**src/rtl/sram_fifo_pkg.sv**
```systemverilog
// Shared types and helpers for the SRAM-backed FIFO controller.
// Grant encoding, skid depth and the non-power-of-two pointer wrap.
package sram_fifo_pkg;

    typedef enum logic [1:0] {
        GNT_NONE = 2'd0,
        GNT_WR   = 2'd1,
        GNT_RD   = 2'd2
    } gnt_e;

    localparam int SKID_DEPTH = 2;
    localparam int PTR_W      = 16;

    // Wraps at depth-1 by compare so depth need not be a power of two.
    function automatic logic [PTR_W-1:0] ptr_inc(
        input logic [PTR_W-1:0] p,
        input int unsigned      depth
    );
        ptr_inc = (p == PTR_W'(depth - 1)) ? '0 : p + 1'b1;
    endfunction

endpackage

```
**src/rtl/sram_fifo_ctrl_if.sv**
```systemverilog
// Producer/consumer valid-ready handshake bundle for sram_fifo_ctrl.
// slave = FIFO side, master = producer/consumer side.
interface sram_fifo_ctrl_if #(
    parameter int DATA_WIDTH = 9
) ();

    logic                  i_wrValid;
    logic                  o_wrReady;
    logic [DATA_WIDTH-1:0] i_wrData;
    logic                  o_rdValid;
    logic                  i_rdReady;
    logic [DATA_WIDTH-1:0] o_rdData;

    modport slave (
        input  i_wrValid, i_wrData, i_rdReady,
        output o_wrReady, o_rdValid, o_rdData
    );

    modport master (
        output i_wrValid, i_wrData, i_rdReady,
        input  o_wrReady, o_rdValid, o_rdData
    );

endinterface

```
**src/rtl/fifo_out_skid.sv**
```systemverilog
// Two-entry output buffer that absorbs the RAM's one-cycle read latency.
// Entry e0 is always the head; fill and pop may coincide.
module fifo_out_skid
    import sram_fifo_pkg::*;
#(
    parameter int DATA_WIDTH = 9
) (
    input  logic                  clk,
    input  logic                  rst_n,
    input  logic                  fill,
    input  logic [DATA_WIDTH-1:0] data,
    input  logic                  pop,
    output logic                  valid,
    output logic [DATA_WIDTH-1:0] head,
    output logic [1:0]            count
);

    logic [DATA_WIDTH-1:0] e0;
    logic [DATA_WIDTH-1:0] e1;
    logic                  take;

    assign take  = pop && (count != 2'd0);
    assign valid = (count != 2'd0);
    assign head  = e0;

    always_ff @(posedge clk or negedge rst_n) begin
        if (!rst_n) begin
            e0    <= '0;
            e1    <= '0;
            count <= 2'd0;
        end else begin
            unique case ({fill, take})
                2'b10: begin
                    if (count == 2'(SKID_DEPTH - 1))
                        e1 <= data;
                    else
                        e0 <= data;
                    count <= count + 1'b1;
                end
                2'b01: begin
                    e0    <= e1;
                    count <= count - 1'b1;
                end
                2'b11: begin
                    if (count == 2'd1) begin
                        e0 <= data;
                    end else begin
                        e0 <= e1;
                        e1 <= data;
                    end
                end
                default: ;
            endcase
        end
    end

endmodule

```
**src/rtl/sram_fifo_ctrl.sv**
```systemverilog
// FIFO controller owning one single-port-per-edge block RAM plus output skid.
// Optional FIFO_ALMOST_EN adds registered o_almostFull / o_almostEmpty.
module sram_fifo_ctrl
    import sram_fifo_pkg::*;
#(
    parameter int ADDR_WIDTH   = 9,
    parameter int DATA_WIDTH   = 9,
    parameter int DEPTH        = 512,
    parameter int ALMOST_FULL  = DEPTH - 4,
    parameter int ALMOST_EMPTY = 4
) (
    input  logic                  i_clk,
    input  logic                  i_rst_n,
    sram_fifo_ctrl_if.slave       bus,
    output logic [ADDR_WIDTH:0]   o_count,
    output logic                  o_full,
    output logic                  o_empty,
`ifdef FIFO_ALMOST_EN
    output logic                  o_almostFull,
    output logic                  o_almostEmpty,
`endif
    output logic [ADDR_WIDTH-1:0] o_AddrWrite,
    output logic [ADDR_WIDTH-1:0] o_AddrRead,
    output logic                  o_write,
    output logic [DATA_WIDTH-1:0] o_Data,
    input  logic [DATA_WIDTH-1:0] i_Data
);

    localparam int CW = ADDR_WIDTH + 1;

    logic [ADDR_WIDTH-1:0] wr_ptr;
    logic [ADDR_WIDTH-1:0] rd_ptr;
    logic [CW-1:0]         mem_count;
    logic                  inflight;
    logic                  starve;
    logic [1:0]            skid_count;
    logic                  skid_valid;
    logic [DATA_WIDTH-1:0] skid_data;
    logic                  rd_iss;
    logic                  wr_rdy;
    logic                  push;
    gnt_e                  gnt;

    assign o_full = (mem_count == CW'(DEPTH));

    // Reads only look at registered state so wrValid cannot loop into ready.
    assign rd_iss = (mem_count != '0)
                 && (({1'b0, skid_count} + {2'b00, inflight}) < 3'(SKID_DEPTH))
                 && !starve;

    assign wr_rdy = i_rst_n && !o_full && !rd_iss;
    assign push   = bus.i_wrValid && wr_rdy;

    always_comb begin
        gnt = GNT_NONE;
        unique case (1'b1)
            push:    gnt = GNT_WR;
            rd_iss:  gnt = GNT_RD;
            default: gnt = GNT_NONE;
        endcase
    end

    always_ff @(posedge i_clk or negedge i_rst_n) begin
        if (!i_rst_n) begin
            wr_ptr    <= '0;
            rd_ptr    <= '0;
            mem_count <= '0;
            inflight  <= 1'b0;
            starve    <= 1'b0;
        end else begin
            inflight <= (gnt == GNT_RD);
            unique case (gnt)
                GNT_WR: begin
                    wr_ptr    <= ADDR_WIDTH'(ptr_inc(PTR_W'(wr_ptr), DEPTH));
                    mem_count <= mem_count + 1'b1;
                end
                GNT_RD: begin
                    rd_ptr    <= ADDR_WIDTH'(ptr_inc(PTR_W'(rd_ptr), DEPTH));
                    mem_count <= mem_count - 1'b1;
                end
                default: ;
            endcase
            // A blocked, non-full producer pre-empts the next read slot.
            if (push)
                starve <= 1'b0;
            else if (bus.i_wrValid && !o_full)
                starve <= 1'b1;
        end
    end

    fifo_out_skid #(
        .DATA_WIDTH(DATA_WIDTH)
    ) u_skid (
        .clk   (i_clk),
        .rst_n (i_rst_n),
        .fill  (inflight),
        .data  (i_Data),
        .pop   (bus.i_rdReady),
        .valid (skid_valid),
        .head  (skid_data),
        .count (skid_count)
    );

    assign bus.o_wrReady = wr_rdy;
    assign bus.o_rdValid = skid_valid;
    assign bus.o_rdData  = skid_data;

    assign o_count     = mem_count + CW'(inflight) + CW'(skid_count);
    assign o_empty     = (o_count == '0);
    assign o_write     = (gnt == GNT_WR);
    assign o_AddrWrite = wr_ptr;
    assign o_AddrRead  = rd_ptr;
    assign o_Data      = bus.i_wrData;

`ifdef FIFO_ALMOST_EN
    always_ff @(posedge i_clk or negedge i_rst_n) begin
        if (!i_rst_n) begin
            o_almostFull  <= 1'b0;
            o_almostEmpty <= 1'b1;
        end else begin
            o_almostFull  <= (o_count >= CW'(ALMOST_FULL));
            o_almostEmpty <= (o_count <= CW'(ALMOST_EMPTY));
        end
    end
`else
`endif

endmodule
```
**src/flat_wrapper.sv**
```systemverilog
// flat-port wrapper written by rule: the top's interface ports become plain ports
module sram_fifo_ctrl_flat import sram_fifo_pkg::*;
#(
    parameter int ADDR_WIDTH   = 9,
    parameter int DATA_WIDTH   = 9,
    parameter int DEPTH        = 512,
    parameter int ALMOST_FULL  = DEPTH - 4,
    parameter int ALMOST_EMPTY = 4
)
  (i_clk, i_rst_n, o_count, o_full, o_empty, o_AddrWrite, o_AddrRead, o_write, o_Data, i_Data, bus_i_wrValid, bus_i_wrData, bus_i_rdReady, bus_o_wrReady, bus_o_rdValid, bus_o_rdData);
  sram_fifo_ctrl_if #(.DATA_WIDTH(DATA_WIDTH)) bus_i ();
  input  logic i_clk;
  input  logic i_rst_n;
  output logic [ADDR_WIDTH:0] o_count;
  output logic o_full;
  output logic o_empty;
  output logic [ADDR_WIDTH-1:0] o_AddrWrite;
  output logic [ADDR_WIDTH-1:0] o_AddrRead;
  output logic o_write;
  output logic [DATA_WIDTH-1:0] o_Data;
  input  logic [DATA_WIDTH-1:0] i_Data;
  input wire logic [$bits(bus_i.i_wrValid)-1:0] bus_i_wrValid;
  input wire logic [$bits(bus_i.i_wrData)-1:0] bus_i_wrData;
  input wire logic [$bits(bus_i.i_rdReady)-1:0] bus_i_rdReady;
  output wire logic [$bits(bus_i.o_wrReady)-1:0] bus_o_wrReady;
  output wire logic [$bits(bus_i.o_rdValid)-1:0] bus_o_rdValid;
  output wire logic [$bits(bus_i.o_rdData)-1:0] bus_o_rdData;
  assign bus_i.i_wrValid = bus_i_wrValid;
  assign bus_i.i_wrData = bus_i_wrData;
  assign bus_i.i_rdReady = bus_i_rdReady;
  assign bus_o_wrReady = bus_i.o_wrReady;
  assign bus_o_rdValid = bus_i.o_rdValid;
  assign bus_o_rdData = bus_i.o_rdData;
  sram_fifo_ctrl #(.ADDR_WIDTH(ADDR_WIDTH), .DATA_WIDTH(DATA_WIDTH), .DEPTH(DEPTH), .ALMOST_FULL(ALMOST_FULL), .ALMOST_EMPTY(ALMOST_EMPTY)) u_core (.i_clk(i_clk), .i_rst_n(i_rst_n), .bus(bus_i), .o_count(o_count), .o_full(o_full), .o_empty(o_empty), .o_AddrWrite(o_AddrWrite), .o_AddrRead(o_AddrRead), .o_write(o_write), .o_Data(o_Data), .i_Data(i_Data));
endmodule
```
**config.mk**
```make
export PLATFORM = ihp-sg13g2
export DESIGN_NAME = sram_fifo_ctrl_flat
export DESIGN_NICKNAME = d
export VERILOG_FILES = /design/src/rtl/sram_fifo_pkg.sv /design/src/rtl/sram_fifo_ctrl_if.sv /design/src/rtl/fifo_out_skid.sv /design/src/rtl/sram_fifo_ctrl.sv /design/src/flat_wrapper.sv
export SDC_FILE = /design/constraint.sdc
export NUM_CORES = 1
export LEC_CHECK = 0
export ABC_AREA = 1
export BUFFER_PORTS_ARGS = -buffer_cell sg13g2_buf_1
export CORE_MARGIN = 18
export CORE_UTILIZATION = 35
export CTS_CLUSTER_SIZE = 6
export DETAILED_ROUTE_END_ITERATION = 10
export GPL_ROUTABILITY_DRIVEN = 0
export PLACE_DENSITY = 0.6
export SETUP_SLACK_MARGIN = 0.02
export SLEW_MARGIN = 0
export SYNTH_ARGS = -nofsm -noshare
export SYNTH_HDL_FRONTEND = slang
export SYNTH_SLANG_ARGS = --single-unit
```
**constraint.sdc**
```tcl
create_clock -name i_clk -period 2.87 [get_ports i_clk]
set_clock_uncertainty 0.1 [all_clocks]
set_input_delay 0.861 -clock i_clk [delete_from_list [all_inputs] [get_ports i_clk]]
set_output_delay 0.861 -clock i_clk [all_outputs]
set_load 0.05 [all_outputs]
```
==> metrics.cfg, run 1 <==
[floorplanning]
die_h_um=158.5
start_util_pct=35.63
ios=73
num_rows=32
core_area_um2=14750
die_area_um2=25130
tapCellCount=0
die_w_um=158.5

[setup_path]
rr_endpoint=u_core.mem_count[9]
crit_slowest_cell=dfrbpq_2
r2r_cells=18
path_class=reg -> out
arrival_ns=1.91
crit_buf_inv=2
cp_max_fo=4
r2r_start=u_core.mem_count[0]
cp-start-kind=register
crit_path_start=u_core.u_skid.count[0]
critPathRequiredTime_ns=1.91
path_cells=xor2_1 -> nand2_1 -> o21ai_1 -> nand2_1 -> o21ai_1 -> nand2_2 -> buf_2 -> xnor2_1 -> or4_1 -> or4_1 -> nor4_2 -> buf_8
endpoint_kind=output port
critPathMaxStageDelay_ns=0.22
crit_family=simple AND/OR/NAND/NOR gates
path_depth=12
r2r_setup_slack_ns=0.71

[power_and_ir_drop]
power_frac_seq_pct=42.8
finalPower_mw=3.372
power.internal_mw=1.955
vdd_drop_max_mv=8.437
p_sw_mw=1.416
power.share.clock_pct=8.7
powerDensity_nw_per_um2=563.6
p_leak_nw=568.2
swShare_pct=41.99
p_comb_share_pct=48.5

[placed_design]
dp_hpwl_mm=7.783
dp_slack_ns=0.1721
dpl_cell_area_um2=5670
io_buffer_count=54

[finish]
synthToLayoutAreaGrowth_pct=13.85
diodes=0
design_area_um2=5982
drive_gt1_share_pct=10.05
final_nets=456

[hold_path]
hold_depth=1
hp-start=u_core.o_AddrRead[8]
hp-class=reg -> reg
min_to=u_core.o_AddrRead[8]

[logic_synthesis]
ys.warnings.count=1
yosys.area.top_type_share_pct=46.62
yosys_register_bits=50
synthTopCellsByArea=dfrbpq_1 47%, xnor2_1 8.6%, nand2_1 6.9%
ys.flop_type=dfrbpq_1
ys_seq_area_share_pct=46.62
yosysTopAreaCell=dfrbpq_1
synth_commonest_cells=50 x dfrbpq_1, 50 x nand2_1, 43 x inv_1, 32 x o21ai_1, 31 x xnor2_1
synth_cells=349
synth_nets=371
yosysUniqueCellTypes=28
netlist_area_um2=5255
avgSynthCellArea_um2=15.06

[global_routing]
grt_pass1_vias=2547
gr-usage-all-layers_pct=5.619
grt_pass1_wl_mm=16.39
grt_max_degree=9
gr-total-overflow=0
antenna_found_initial=0

[timing]
max_freq_mhz=348.5
period_minus_slack_ns=2.869
maxSlewHeadroom_pct=88.35
worst_pin_slew_ns=0.2920
setup_viol=0
finalMaxSlewViolations=0
hold_violations=0
drv_fanout=0
period_share_pct=99.97
rsz0062_at_grt=yes
setup_tns_ns=0
worst_slack_ns=0.0008451

[clocking]
clockRootBuffer=buf_4
clkLatencyLatePin_ns=0.24
clock-sinks=50
cts_made_buffers=9
clkSlewWorstSetupHoldPaths_ns=0.05
cts.path.max_buffers=2
cts_tree=done
cts_max_level=3

[routing]
wirelength_mm=10.16
wire_per_inst_um=23.19
drt-initial-drc-count=172
drc=0
ant_nets=0
vias=2468
firstDrtPassIters=4
vias_per_cell=5.635

[status]
status=finished, final reports clean

[run]
cap_violations=0

[worst max-delay path by stage]
| stage | end |
|---|---|
| floorplan | o_empty |
| global placement | o_empty |
| detailed placement | o_empty |
| CTS | o_empty |
| global route | o_empty |
| finish | o_empty |
[cells in the final DEF, fill, tap and decap left out]
cell type and count:
a22oi_1 11, nand3b_1 1, buf_8 2, nand2b_1 3, or4_1 2, xnor2_1 31
buf_4 9, a21oi_1 21, inv_1 48, nor2b_1 5, mux2_1 1, nor2_1 23
dfrbpq_2 2, nand3_1 7, nand4_1 3, a221oi_1 7, nand2_2 11, nor2_2 5
nor2b_2 7, nand2_1 50, buf_2 3, inv_2 2, and2_1 1, xor2_1 12
nor4_2 1, and3_2 1, o21ai_1 32, nor3_1 1, buf_1 87, dfrbpq_1 48
nor3_2 1
[cell families (layout without fill, tap and decap cells)]
| family | Yosys count | count (layout) | share of synthesized area, % |
|---|---|---|---|
| simple gates | 122 | 122 | 20.41 |
| compound gates | 71 | 71 | 13.36 |
| buf+inv | 62 | 151 | 7.390 |
| flops | 50 | 50 | 46.62 |
| xor+xnor | 43 | 43 | 11.88 |
| mux | 1 | 1 | 0.3453 |
[per-layer routing]
metal,up-vias,wire length (um),track usage [%]
Metal1,1341,-,-
Metal2,1094,5403,14.09
Metal3,33,4628,8.973
Metal4,0,126,0.01789
Metal5,-,0,0
[registers in the layout, summed over array words and instances, names as in the netlist]
register and count:
u_core.u_skid.head 9, u_core.starve 1, u_core.inflight 1, u_core.o_AddrWrite 9
u_core.o_AddrRead 9, u_core.u_skid.count 2, u_core.mem_count 10, u_core.u_skid.e1 9
[final cells by class]
type	instances	area [um2]
fillers	950	8765
flip-flops and latches	50	2453
multi-input cells	237	2417
repair buffers	92	705.8
inverters	44	243.1
clock buffers	9	130.6
clock inverters	6	32.66
[worst reg2reg max path: cells and delay by family, from the launching register on]
family	cells	stage delay, ns
XOR/XNOR	1	0.23
buffers and inverters	3	0.40
flip-flops	1	0.20
AND/OR/NAND/NOR	14	1.12
[power by group through the flow]
| stage | Clock (mW) | Sequential (mW) | Combinational (mW) |
|---|---|---|---|
| 2_1_floorplan | 0 | 1.64 | 1.00 |
| 3_3_place_gp | 0 | 1.46 | 1.51 |
| 3_5_place_dp | 0 | 1.47 | 1.55 |
| 4_1_cts | 0.303 | 1.45 | 1.63 |
| 5_1_grt | 0.328 | 1.47 | 1.80 |
| 6_report | 0.293 | 1.44 | 1.64 |
[repair_timing]
| item | 4_1_cts | 5_1_grt |
|---|---|---|
| hold buffers | 0 | 0 |
| hold endpoints to repair | 0 | 0 |
| pin swaps | 5 | 7 |
| endpoints found under the setup margin | 2 | 4 |
| gates resized for setup | 4 | 4 |
| setup buffers | 16 | 3 |
[through the flow]
step                hold slack [ns]  util [%]  cells
CTS                          0.1809     40.47    437
finish                       0.1781     40.56    438
detailed placement           0.1675     38.45    406
global placement             0.1639     38.45    406
global route                 0.1997     40.56    438
floorplan                    0.1670         -    349
(Power assumes the default switching activity.)
==> inputs of run 2 (changes only) <==
==> constraint.sdc (replaced) <==
create_clock -name i_clk -period 2.7 [get_ports i_clk]
set_clock_uncertainty 0.1 [all_clocks]
set_input_delay 0.81 -clock i_clk [delete_from_list [all_inputs] [get_ports i_clk]]
set_output_delay 0.81 -clock i_clk [all_outputs]
set_load 0.05 [all_outputs]
==> run 2 against run 1 <==
Compared with the run above:
- combinational power grew 8%
- largest power group unchanged
- the flow now finishes with violations (setup timing)
- critical endpoint unchanged
- utilization increased by 0.57 points
- worst hold slack improved by 0.0017 ns
- sequential cell count unchanged
- via count shrank 0.53%
- final cell count increased by 1.4%
- critical path type unchanged
==> metrics.cfg, run 2 (synthesis gave the netlist of run 1 again) <==
[status]
status=finished, violations left
violations=setup timing

[floorplanning]
core_area_um2=14750  ; unchanged
ios=73  ; unchanged
die_h_um=158.5  ; unchanged
die_area_um2=25130  ; unchanged
tapCellCount=0  ; unchanged
start_util_pct=35.63  ; unchanged
die_w_um=158.5  ; unchanged
num_rows=32  ; unchanged

[timing]
hold_violations=0  ; unchanged
worst_pin_slew_ns=0.2973  ; +0.005305 ns
rsz0062_at_grt=yes
finalMaxSlewViolations=0  ; unchanged
setup_viol=1  ; +1
worst_slack_ns=-0.08635  ; -0.08720 ns
drv_fanout=0  ; unchanged
maxSlewHeadroom_pct=88.14  ; -0.21 points
period_share_pct=103.2
period_minus_slack_ns=2.786
max_freq_mhz=358.9

[finish]
largest-register=u_core.mem_count
diodes=0  ; unchanged
final_nets=462  ; +1.3%
stdcell_count=444  ; +1.4%
design_area_um2=6066  ; +1.4%
synthToLayoutAreaGrowth_pct=15.44
fin_util_pct=41.13  ; +0.57 points
largest_reg_flops=10  ; unchanged
drive_gt1_share_pct=10.36  ; +0.31 points
layout_common_cells=92 x buf_1, 49 x nand2_1, 48 x inv_1, 48 x dfrbpq_1, 32 x o21ai_1
layout.cells.most_common=buf_1

[run]
cap_violations=0  ; unchanged

[setup_path]
path_class=reg -> out
cp_max_fo=3  ; -1
endpoint_kind=output port
arrival_ns=1.88  ; -0.03 ns
critPathRequiredTime_ns=1.79  ; -0.12 ns
cp-start-kind=register

[global_routing]
grt_pass1_wl_mm=15.92  ; -2.9%
grt_pass1_vias=2630  ; +3.3%
grt_max_degree=9  ; unchanged
antenna_found_initial=0  ; unchanged
gr-usage-all-layers_pct=5.375  ; -0.24 points
gr-total-overflow=0  ; unchanged

[placed_design]
dp_cells=407  ; +0.25%
dpl_cell_area_um2=5694  ; +0.42%
dp_hpwl_mm=7.519  ; -3.4%
dp_slack_ns=0.1440  ; -0.02816 ns
io_buffer_count=54  ; unchanged

[power_and_ir_drop]
vdd_drop_max_mv=6.936  ; -18%
p_leak_nw=564.6  ; -0.63%
finalPower_mw=3.610  ; +7.1%
powerDensity_nw_per_um2=595.2  ; +5.6%

[routing]
drc=0  ; unchanged
wirelength_mm=9.729  ; -4.2%
ant_nets=0  ; unchanged
vias_per_cell=5.529  ; -1.9%
firstDrtPassIters=4  ; unchanged
drt-initial-drc-count=138  ; -20%
vias=2455  ; -0.53%
wire_per_inst_um=21.91  ; -5.5%

[clocking]
clock-sinks=50  ; unchanged
clkSlewWorstSetupHoldPaths_ns=0.05  ; about the same
cts_hold_buf=0  ; unchanged
clockRootBuffer=buf_4
clkLatencyLatePin_ns=0.23  ; about the same
cts.path.max_buffers=2  ; unchanged
cts_made_buffers=9  ; unchanged
cts_tree=done
cts_max_level=3  ; unchanged

[hold_path]
hp-class=reg -> reg

## run 2: cell count changes in the layout (fill, tap and decap cells not counted)
cell,delta
buf_8,+2
buf_1,+5
buf_4,+1
nand2_1,-1
buf_2,-2
nand2_2,+1
## run 2: timing repair
| item | in CTS | in global routing |
|---|---|---|
| endpoints found under the setup margin | 3 | 4 |
| pin swaps | 7 | 5 |
| gates resized for setup | 4 | 8 |
| cloned | 0 | 0 |
| setup buffers | 19 | 3 |
## run 2: path summary, 6_finish.rpt
check	to	depth (start not counted)	from	slack (ns)
setup reg to reg	u_core.mem_count[9]	18	u_core.u_skid.count[0]	0.52
hold reg to reg	u_core.o_AddrRead[8]	1	u_core.o_AddrRead[8]	0.18
max in group asynchronous	u_core.u_skid.e1[2]	6	i_rst_n	0.68
hold / removal	u_core.o_AddrRead[8]	1	u_core.o_AddrRead[8]	0.18
setup / recovery	o_empty	13	u_core.mem_count[0]	-0.09
min in group asynchronous	u_core.mem_count[5]	2	i_rst_n	0.90
## run 2: per-stage QoR
stage	TNS [ns]	hold slack [ns]
5_1_grt	-0.3677	0.2015
2_1_floorplan	-0.09546	0.1670
3_3_place_gp	0	0.1645
4_1_cts	-0.006185	0.1834
3_5_place_dp	0	0.1652
6_report	-0.08635	0.1798
## run 2: power by group
part / internal [mW] / switching [mW]
logic: 0.593 / 1.18
clock network: 0.130 / 0.172
registers: 1.40 / 0.141
total: 2.12 / 1.49
## run 2: metal layers
metal   up-vias  track usage, %  routed length [um]
Metal2     1064           13.16                5118
Metal3       42           8.729                4434
Metal5        -               0                   0
Metal1     1349               -                   -
Metal4        0          0.1431                 176
## run 2: area by class of cell
type	instances	area, um2
multi-input cells	237	2420
flip-flops and latches	50	2453
clock buffers	9	130.6
fillers	944	8682
inverters	44	243.1
clock inverters	6	32.66
repair buffers	98	785.6
## run 2: worst max-delay path, cell delays in order (launching register included)
cell      delay (ns)
dfrbpq_2        0.21
xor2_1          0.13
buf_1           0.09
buf_1           0.06
buf_1           0.07
buf_1           0.07
buf_1           0.06
buf_1           0.06
buf_1           0.07
xnor2_1         0.09
or4_1           0.23
or4_1           0.20
nor4_2          0.18
buf_8           0.14
